<file path="src/rtl/multicycle_ctrl.sv">
// multicycle_ctrl
//   Multi-cycle control FSM for a RISC-V core with one instruction in flight.
//   Sequences FETCH -> DECODE -> EXEC -> (MEM) -> (WB) and drives every
//   datapath enable and mux select, including the one-hot immediate format
//   select consumed by the immediate generator.
//
//   Optional feature macro: CTRL_TRAP_EN
//     defined   : illegal opcodes and memory timeouts enter a sticky TRAP state.
//     undefined : no TRAP state and no timeout counter; illegal opcodes retire
//                 as a NOP with PC+4, trap_o is tied low.
//
// Parameters
//   MEM_TIMEOUT  cycles mem_req_o may stay unacknowledged before trapping
//                (CTRL_TRAP_EN only); 0 disables the check.
//   TIMEOUT_W    width of the timeout counter; MEM_TIMEOUT < 2**TIMEOUT_W.
//
// Ports
//   clk_i            sole clock, rising edge
//   rst_ni           synchronous active-low reset
//   ins_i[31:0]      instruction register contents
//   branch_cond_i    ALU compare result, valid in EXEC
//   mem_ack_i        memory completion pulse
//   mem_req_o        memory request
//   mem_we_o         store request
//   mem_is_fetch_o   address select: 1 = PC, 0 = ALU result
//   ir_write_o       load instruction register
//   pc_write_o       update PC
//   pc_sel_o[1:0]    0 = PC+4, 1 = PC+imm, 2 = {ALU[31:1],1'b0}
//   imm_sel_o[4:0]   one-hot: 10000 I, 01000 S, 00100 SB, 00010 U, 00001 UJ
//   alu_src_a_o[1:0] 0 = rs1, 1 = PC, 2 = zero
//   alu_src_b_o      0 = rs2, 1 = imm
//   alu_op_o[1:0]    0 = add, 1 = funct-decoded, 2 = branch compare
//   reg_write_o      register file write
//   wb_sel_o[1:0]    0 = ALU, 1 = load data, 2 = PC+4
//   retire_o         one-cycle pulse per completed instruction
//   trap_o           sticky fault flag
//   state_o[2:0]     current state, debug
module multicycle_ctrl #(
  parameter int unsigned MEM_TIMEOUT = 255,
  parameter int unsigned TIMEOUT_W   = 8
) (
  input  logic        clk_i,
  input  logic        rst_ni,
  input  logic [31:0] ins_i,
  input  logic        branch_cond_i,
  input  logic        mem_ack_i,
  output logic        mem_req_o,
  output logic        mem_we_o,
  output logic        mem_is_fetch_o,
  output logic        ir_write_o,
  output logic        pc_write_o,
  output logic [1:0]  pc_sel_o,
  output logic [4:0]  imm_sel_o,
  output logic [1:0]  alu_src_a_o,
  output logic        alu_src_b_o,
  output logic [1:0]  alu_op_o,
  output logic        reg_write_o,
  output logic [1:0]  wb_sel_o,
  output logic        retire_o,
  output logic        trap_o,
  output logic [2:0]  state_o
);

  typedef enum logic [2:0] {
    S_IDLE   = 3'd0,
    S_FETCH  = 3'd1,
    S_DECODE = 3'd2,
    S_EXEC   = 3'd3,
    S_MEM    = 3'd4,
    S_WB     = 3'd5,
    S_TRAP   = 3'd6
  } state_e;

  // C_ILL is encoded as 0 so a reset class register reads as zero.
  typedef enum logic [3:0] {
    C_ILL    = 4'd0,
    C_OP     = 4'd1,
    C_OPIMM  = 4'd2,
    C_LOAD   = 4'd3,
    C_STORE  = 4'd4,
    C_BRANCH = 4'd5,
    C_JAL    = 4'd6,
    C_JALR   = 4'd7,
    C_LUI    = 4'd8,
    C_AUIPC  = 4'd9,
    C_NOP    = 4'd10
  } class_e;

  // Immediate format code: code N (1..5) lights imm_sel_o[N-1].
  localparam logic [2:0] IMM_NONE = 3'd0;
  localparam logic [2:0] IMM_UJ   = 3'd1;
  localparam logic [2:0] IMM_U    = 3'd2;
  localparam logic [2:0] IMM_SB   = 3'd3;
  localparam logic [2:0] IMM_S    = 3'd4;
  localparam logic [2:0] IMM_I    = 3'd5;

  state_e     state_q, state_d;
  class_e     class_q, class_d;
  class_e     dec_class;
  logic       timeout;
  logic [2:0] imm_code;
  logic       unused_ins;

  function automatic class_e classify(input logic [6:0] opc);
    class_e c;
    case (opc)
      7'b0110011: c = C_OP;
      7'b0010011: c = C_OPIMM;
      7'b0000011: c = C_LOAD;
      7'b0100011: c = C_STORE;
      7'b1100011: c = C_BRANCH;
      7'b1101111: c = C_JAL;
      7'b1100111: c = C_JALR;
      7'b0110111: c = C_LUI;
      7'b0010111: c = C_AUIPC;
      7'b0001111: c = C_NOP;   // FENCE
      7'b1110011: c = C_NOP;   // SYSTEM
      default:    c = C_ILL;   // also catches ins[1:0] != 2'b11
    endcase
    return c;
  endfunction

  function automatic logic [2:0] imm_of(input class_e c);
    logic [2:0] f;
    case (c)
      C_OPIMM, C_LOAD, C_JALR, C_NOP: f = IMM_I;
      C_STORE:                        f = IMM_S;
      C_BRANCH:                       f = IMM_SB;
      C_LUI, C_AUIPC:                 f = IMM_U;
      C_JAL:                          f = IMM_UJ;
      default:                        f = IMM_NONE;
    endcase
    return f;
  endfunction

  assign dec_class  = classify(ins_i[6:0]);
  // Only the opcode field steers control; the rest belongs to the datapath.
  assign unused_ins = ^ins_i[31:7];

`ifdef CTRL_TRAP_EN
  localparam bit TRAP_EN = 1'b1;

  logic [TIMEOUT_W-1:0] cnt_q, cnt_d;

  // Counts unacknowledged request cycles; any ack or leaving FETCH/MEM
  // returns it to zero. timeout fires on the MEM_TIMEOUT-th silent cycle.
  always_comb begin
    cnt_d   = '0;
    timeout = 1'b0;
    if ((state_q == S_FETCH || state_q == S_MEM) && !mem_ack_i) begin
      if (MEM_TIMEOUT != 0 && cnt_q == TIMEOUT_W'(MEM_TIMEOUT - 1)) begin
        timeout = 1'b1;
      end else begin
        cnt_d = cnt_q + TIMEOUT_W'(1);
      end
    end
  end

  always_ff @(posedge clk_i) begin
    if (!rst_ni) begin
      cnt_q <= '0;
    end else begin
      cnt_q <= cnt_d;
    end
  end
`else
  localparam bit TRAP_EN = 1'b0;

  logic unused_cfg;

  assign timeout    = 1'b0;
  assign unused_cfg = (MEM_TIMEOUT != 0) ^ (TIMEOUT_W != 0);
`endif

  // Next-state and class capture.
  always_comb begin
    state_d = state_q;
    class_d = class_q;
    case (state_q)
      S_IDLE: state_d = S_FETCH;
      S_FETCH: begin
        if (mem_ack_i)    state_d = S_DECODE;
        else if (timeout) state_d = S_TRAP;
      end
      S_DECODE: begin
        class_d = dec_class;
        state_d = (TRAP_EN && dec_class == C_ILL) ? S_TRAP : S_EXEC;
      end
      S_EXEC: begin
        case (class_q)
          C_OP, C_OPIMM, C_LUI, C_AUIPC: state_d = S_WB;
          C_LOAD, C_STORE:               state_d = S_MEM;
          default:                       state_d = S_FETCH;
        endcase
      end
      S_MEM: begin
        if (mem_ack_i)    state_d = (class_q == C_LOAD) ? S_WB : S_FETCH;
        else if (timeout) state_d = S_TRAP;
      end
      S_WB:    state_d = S_FETCH;
      S_TRAP:  state_d = S_TRAP;
      default: state_d = S_IDLE;
    endcase
  end

  always_ff @(posedge clk_i) begin
    if (!rst_ni) begin
      state_q <= S_IDLE;
      class_q <= C_ILL;
    end else begin
      state_q <= state_d;
      class_q <= class_d;
    end
  end

  // Output decode from the state and class registers. The ALU result is
  // expected to be captured by the datapath at the end of EXEC, so ALU
  // controls are only driven there.
  always_comb begin
    mem_req_o      = 1'b0;
    mem_we_o       = 1'b0;
    mem_is_fetch_o = 1'b0;
    ir_write_o     = 1'b0;
    pc_write_o     = 1'b0;
    pc_sel_o       = 2'd0;
    imm_code       = IMM_NONE;
    alu_src_a_o    = 2'd0;
    alu_src_b_o    = 1'b0;
    alu_op_o       = 2'd0;
    reg_write_o    = 1'b0;
    wb_sel_o       = 2'd0;
    retire_o       = 1'b0;
    trap_o         = 1'b0;
    case (state_q)
      S_FETCH: begin
        mem_req_o      = 1'b1;
        mem_is_fetch_o = 1'b1;
        ir_write_o     = mem_ack_i;
      end
      S_DECODE: begin
        // Class is not registered yet; decode straight from the IR so the
        // immediate generator sees the format one cycle early.
        imm_code = imm_of(dec_class);
      end
      S_EXEC: begin
        imm_code = imm_of(class_q);
        case (class_q)
          C_OP: alu_op_o = 2'd1;
          C_OPIMM: begin
            alu_op_o    = 2'd1;
            alu_src_b_o = 1'b1;
          end
          C_LOAD, C_STORE: alu_src_b_o = 1'b1;
          C_BRANCH: begin
            alu_op_o   = 2'd2;
            pc_write_o = 1'b1;
            pc_sel_o   = branch_cond_i ? 2'd1 : 2'd0;
            retire_o   = 1'b1;
          end
          C_JAL: begin
            pc_write_o  = 1'b1;
            pc_sel_o    = 2'd1;
            reg_write_o = 1'b1;
            wb_sel_o    = 2'd2;
            retire_o    = 1'b1;
          end
          C_JALR: begin
            alu_src_b_o = 1'b1;
            pc_write_o  = 1'b1;
            pc_sel_o    = 2'd2;
            reg_write_o = 1'b1;
            wb_sel_o    = 2'd2;
            retire_o    = 1'b1;
          end
          C_LUI: begin
            alu_src_a_o = 2'd2;
            alu_src_b_o = 1'b1;
          end
          C_AUIPC: begin
            alu_src_a_o = 2'd1;
            alu_src_b_o = 1'b1;
          end
          default: begin
            // FENCE/SYSTEM, and illegal opcodes when trapping is disabled.
            pc_write_o = 1'b1;
            retire_o   = 1'b1;
          end
        endcase
      end
      S_MEM: begin
        imm_code  = imm_of(class_q);
        mem_req_o = 1'b1;
        mem_we_o  = (class_q == C_STORE);
        if (class_q == C_STORE && mem_ack_i) begin
          pc_write_o = 1'b1;
          retire_o   = 1'b1;
        end
      end
      S_WB: begin
        imm_code    = imm_of(class_q);
        reg_write_o = 1'b1;
        wb_sel_o    = (class_q == C_LOAD) ? 2'd1 : 2'd0;
        pc_write_o  = 1'b1;
        retire_o    = 1'b1;
      end
      S_TRAP:  trap_o = TRAP_EN;
      default: ;
    endcase
  end

  for (genvar gi = 0; gi < 5; gi++) begin : g_imm_onehot
    assign imm_sel_o[gi] = (imm_code == 3'(gi + 1));
  end

  assign state_o = state_q;

endmodule

</file>
<file path="config.mk">
export PLATFORM = ihp-sg13g2
export DESIGN_NAME = multicycle_ctrl
export DESIGN_NICKNAME = d
export VERILOG_FILES = /design/src/rtl/multicycle_ctrl.sv
export SDC_FILE = /design/constraint.sdc
export NUM_CORES = 1
export LEC_CHECK = 0
export BUFFER_PORTS_ARGS = -buffer_cell sg13g2_buf_2
export CELL_PAD_IN_SITES_DETAIL_PLACEMENT = 0
export CELL_PAD_IN_SITES_GLOBAL_PLACEMENT = 1
export CORE_MARGIN = 24
export CORE_UTILIZATION = 37
export CTS_CLUSTER_DIAMETER = 30
export DETAILED_ROUTE_END_ITERATION = 8
export GPL_ROUTABILITY_DRIVEN = 0
export GPL_TIMING_DRIVEN = 0
export HOLD_SLACK_MARGIN = 0.12
export PLACE_DENSITY_LB_ADDON = 0.25
export SLEW_MARGIN = 5
export SYNTH_ARGS = -nofsm -noshare
export SYNTH_HDL_FRONTEND = slang
export SYNTH_SLANG_ARGS = --single-unit
</file>
<file path="constraint.sdc">
create_clock -name clk_i -period 1.5 [get_ports clk_i]
set_input_delay 0.075 -clock clk_i [delete_from_list [all_inputs] [get_ports clk_i]]
set_output_delay 0.075 -clock clk_i [all_outputs]
set_load 0.02 [all_outputs]
</file>
==> qor.txt, run 1 <==
outcome = finished, final reports clean
num ports = 61
Worst R2R Setup Slack = 0.21 ns
final total power = 0.611 mW
Num CTS Buffers = 3
post-synthesis cell area = 0.00196 mm²
Die Footprint = 0.0146 mm²
row cnt = 18
Final Hold Viols = 0
vias in the first global route = 1206
share of layout cells above drive strength 1 = 0.250
fmax = 0.729 GHz
Final ANT Viol Nets = 0
MaxCap Viol Count = 0
CP Capture Type = output pin
drt drc = 0
R2R depth = 9
post-DP HPWL = 4.08 mm
post-synth cell types = 36
largest net degree at the start of global routing = 9
Cells after Synth = 161
Starting Density = 0.398
largest family of logic cells by synthesized area = simple AND/OR/NAND/NOR gates
root buf cell = buf_4
Final period util = 0.915
tapcell count = 0
max-fanout violation count = 0
CTS max path bufs = 2
Leak Pwr = 160 nW
Via density = 5.67
drt first-iter violations = 95
Syn-to-layout area delta = 29.0%
Peak VDD IR = 2.51 mV
post-synthesis xor/xnor area fraction = 0.0222
post-synthesis compound-gate area fraction = 0.199
CTS clk-pin slew, worst paths = 0.04 ns
synthesized flop and latch total = 10
largest fanout on the critical path = 8
Critical Path Sink = imm_sel_o[1]
fin nets = 262
Clock Skew = 0.00627 ns
sequential area share after synthesis = 0.250
pwr/cell area = 241 mW/mm²
CTS sink cnt = 10
Ant. Diodes = 0
dpl cells = 209
via count = 1271
WP data required = 1.42 ns
Crit Path Category = flip-flop to output pin
mean area per synthesized cell = 12.2 µm²
first-pass GRT wire length = 7.49 mm
CP arrival = 1.30 ns
CP startpoint = state_o[0]
count of final setup violators = 0
PortBufs = 32
mux cell area share after synthesis = 0.0194
Chip Width = 121 µm
CTS tree = done
GR Overflow Total = 0
max_slew headroom = 0.913
yosys warns = 1
setup TNS = 0 ns
final core utilization = 0.514
HP Class = input pin to flip-flop
RR Startpoint = state_o[0]
RSZ-0062 raised after global routing = no
Core Region = 0.00493 mm²
Total Routing Usage GR = 0.0451
CP Launch Type = flip-flop
simple-gate share of the synthesized area = 0.392
final WL = 4.90 mm
min Tclk post-route = 1.37 ns
average wire per standard cell = 21.9 µm
H-tree levels = 1
Non-Filler Instances = 224
Die Height = 121 µm
worst skew pair latency = 0.17 ns
Worst Tran Pin Value = 0.219 ns
initial antenna violation count = 0
DR pass1 iterations = 4
max-slew violations = 0
[repair_timing]
| action | 4_1_cts | 5_1_grt |
|---|---|---|
| hold buffers | 1 | 0 |
| gates cloned | 0 | 0 |
| endpoints found under the hold margin | 1 | 0 |
| pin swaps | 3 | 1 |
| setup buffers | 3 | 8 |
| resized for setup | 2 | 8 |
| endpoints found under the setup margin | 5 | 7 |
[layer usage]
| layer | track usage | wire length [µm] |
|---|---|---|
| Metal2 | 0.116 | 2630 |
| Metal3 | 0.0700 | 2150 |
| Metal4 | 0 | 121 |
| Metal5 | 0 | 0 |
[layout by cell type, fill, tap and decap left out, types with 3 or more instances in the layout]
| master | count |
|---|---|
| nor3_1 | 3 |
| nor2_1 | 15 |
| buf_2 | 37 |
| a21oi_1 | 12 |
| nand3b_1 | 3 |
| nor2b_1 | 7 |
| inv_1 | 10 |
| buf_4 | 5 |
| nand2b_1 | 9 |
| dfrbpq_1 | 9 |
| nand2_1 | 18 |
| a22oi_1 | 3 |
| o21ai_1 | 17 |
| nand3_1 | 6 |
| tiehi | 10 |
| buf_1 | 15 |
| and2_1 | 10 |
| a21o_1 | 4 |
[cells in the mapped netlist]
master,instances,area [µm²]
nor2b_1,7,63.5
nand2_2,2,21.8
nand3b_1,3,38.1
or2_1,1,9.07
and2_1,10,90.7
a21oi_2,1,14.5
a221oi_1,2,29.0
and4_1,2,29.0
dfrbpq_1,10,490
nor2_2,1,10.9
buf_8,1,23.6
or4_1,1,14.5
xor2_1,2,29.0
buf_4,1,14.5
xnor2_1,1,14.5
tielo,1,7.26
a21o_1,4,50.8
buf_1,3,21.8
buf_16,2,90.7
nand3_1,6,54.4
mux2_1,1,18.1
nor2b_2,1,12.7
nand2b_1,9,81.6
nor2_1,16,116
a22oi_1,3,32.5
nand2_1,18,131
o21ai_1,17,154
nand4_1,2,21.8
inv_2,1,7.26
nor3_1,3,27.2
nor4_1,2,21.8
a21oi_1,12,109
inv_1,11,59.9
mux2_2,1,20.0
and3_1,2,25.4
tiehi,1,7.26
[stage by stage]
stage	setup WS, ns	cell area (µm²)	hold WS, ns
floorplan	0.374	2030	0.160
global placement	0.297	2320	0.316
detailed placement	0.0957	2370	0.255
CTS	0.00270	2460	0.192
global route	0.00951	2530	0.210
finish	0.128	2530	0.201
[cell families after synthesis]
kind of cell           after synthesis
AO/OA/AOI/OAI                       39
AND/OR/NAND/NOR                     86
buffers and inverters               19
flip-flops                          10
XOR/XNOR                             3
other                                2
multiplexers                         2
[power breakdown]
part	switching (mW)	internal [mW]
registers	0.00213	0.365
logic	0.0597	0.0512
clock network	0.0599	0.0734
[layout make-up]
type,count,area (µm²)
buffer,7,151
fill,310,2400
inverter,12,68.9
multi-input combinational,130,1240
clock buffer,3,43.5
sequential,10,492
tie,11,79.8
timing repair buffer,51,454
[worst min path at each step]
| stage | start | endpoint | slack, ns | cells after the start |
|---|---|---|---|---|
| 6_report | mem_ack_i | state_o[0] | 0.20 | 5 |
| 5_1_grt | mem_ack_i | state_o[0] | 0.21 | 5 |
| 4_1_cts | mem_ack_i | state_o[0] | 0.19 | 5 |
| 3_5_place_dp | rst_ni | state_o[0] | 0.26 | 3 |
| 3_3_place_gp | rst_ni | state_o[1] | 0.32 | 3 |
| 2_1_floorplan | rst_ni | state_o[1] | 0.16 | 2 |
[worst max-delay path: stages (launching register included)]
cell and delay, ns:
dfrbpq_1 0.20, buf_2 0.13, nor2b_2 0.12, and3_2 0.18, a221oi_1 0.08, buf_2 0.12
nand2b_1 0.10, nor2_1 0.08, buf_2 0.12
Note: power is estimated with default switching activity, not from simulation.
==> run 2: changes to the inputs <==
CAP_MARGIN = 20   (was default)
CTS_BUF_LIST = sg13g2_buf_8 sg13g2_buf_16   (was default)
GPL_ROUTABILITY_DRIVEN = 1   (was 0)
==> qor.txt, run 2 (synthesis results as in run 1) <==
outcome = finished, final reports clean
Routed Metal2 length = 2.64 mm
CP Capture Type = output pin
Ant. Diodes = 0
worst skew pair latency = 0.13 ns
Final period util = 0.915
Routability Congestion = 0.500
dpl cells = 209
Syn-to-layout area delta = 28.1%
initial antenna violation count = 0
Num CTS Buffers = 3
R2R depth = 9
RR Startpoint = state_o[0]
commonest non-fill, non-tap cell in the layout = buf_2
design area = 0.00251 mm²
HP Class = input pin to flip-flop
CTS max path bufs = 2
CTS sink cnt = 10
Worst Tran Pin Value = 0.224 ns
largest net degree at the start of global routing = 9
max-fanout violation count = 0
multi-input gate area in the final layout = 0.00124 mm²
Worst R2R Setup Slack = 0.23 ns
largest fanout on the critical path = 8
fmax = 0.729 GHz
fin nets = 257
drt drc = 0
pwr/cell area = 276 mW/mm²
placed cell area = 0.00237 mm²
CP Launch Type = flip-flop
Peak VDD IR = 2.85 mV
Crit Path Category = flip-flop to output pin
final WL = 4.93 mm
Via density = 5.79
share of layout cells above drive strength 1 = 0.247
routed wl Metal4 = 105 µm
most frequent cells in the layout = buf_2 (36), nand2_1 (18), o21ai_1 (17), nor2_1 (15)
vias in the first global route = 1206
num ports = 61
Final Hold Viols = 0
post-DP HPWL = 4.08 mm
CP startpoint = state_o[2]
average wire per standard cell = 22.5 µm
Starting Density = 0.398
H-tree levels = 1
Fillers = 312
first-pass GRT wire length = 7.56 mm
setup TNS = 0 ns
Die Footprint = 0.0146 mm²
DR pass1 iterations = 4
tapcell count = 0
root buf cell = buf_8
Chip Width = 121 µm
area occupied by registers = 492 µm²
min Tclk post-route = 1.37 ns
CP arrival = 1.30 ns
CTS clk-pin slew, worst paths = 0.03 ns
Clock Skew = 0.00295 ns
drt first-iter violations = 85
GR Overflow Total = 0
via count = 1268
final total power = 0.695 mW
count of final setup violators = 0
CTS tree = done
row cnt = 18
RSZ-0062 raised after global routing = no
final hold slack = 0.251 ns
Die Height = 121 µm
Core Region = 0.00493 mm²
max_slew headroom = 0.911
Total Routing Usage GR = 0.0457
Leak Pwr = 161 nW
Non-Filler Instances = 219
WP data required = 1.42 ns
Critical Path Sink = imm_sel_o[1]
MaxCap Viol Count = 0
max-slew violations = 0
Final ANT Viol Nets = 0
PortBufs = 32
Metal3 wire len = 2.19 mm
[run 2: power breakdown]
part	internal [mW]	switching, mW
clock network	0.147	0.0691
registers	0.366	0.00209
logic	0.0507	0.0597
[run 2: routing by layer]
| layer | up-vias | part of all wire | GRT usage |
|---|---|---|---|
| Metal1 | 660 | - | - |
| Metal5 | - | 0 | 0 |
| Metal2 | 578 | 0.53 | 0.118 |
| Metal4 | 0 | 0.021 | 0 |
| Metal3 | 30 | 0.44 | 0.0707 |
[run 2: area by class of cell]
cell class	count	area share
Timing Repair Buffer	46	0.162
Buffer	7	0.0599
Multi-Input combinational cell	130	0.495
Clock buffer	3	0.0281
Tie cell	11	0.0317
Sequential cell	10	0.196
Inverter	12	0.0274
[run 2: worst max-delay path: stages (launching register included)]
cell	delay, ns
dfrbpq_2	0.21
inv_1	0.08
buf_8	0.09
buf_2	0.11
and3_2	0.17
a221oi_1	0.09
buf_2	0.12
nand2b_1	0.10
nor2_1	0.08
buf_2	0.12
[run 2: worst min path at each step]
stage / slack [ns] / cells past startpoint / start / end
after floorplan: 0.16 / 2 / rst_ni / state_o[1]
after global placement: 0.32 / 3 / rst_ni / state_o[1]
after detailed placement: 0.26 / 3 / rst_ni / state_o[0]
after CTS: 0.24 / 5 / mem_ack_i / state_o[0]
after global routing: 0.26 / 5 / mem_ack_i / state_o[0]
final: 0.25 / 5 / mem_ack_i / state_o[0]
[run 2: repair_timing]
action	in CTS	in global routing
endpoints found under the setup margin	5	7
hold endpoints to repair	1	0
pin swaps	2	1
hold buffers	1	0
setup buffers	2	4
gates resized for setup	1	6
[run 2: stage by stage]
stage          worst slack (ns)  utilization
6_report                  0.128        0.510
5_1_grt                  0.0165        0.510
4_1_cts                -0.00368        0.502
3_5_place_dp             0.0957        0.481
3_3_place_gp              0.297        0.470
2_1_floorplan             0.374            -
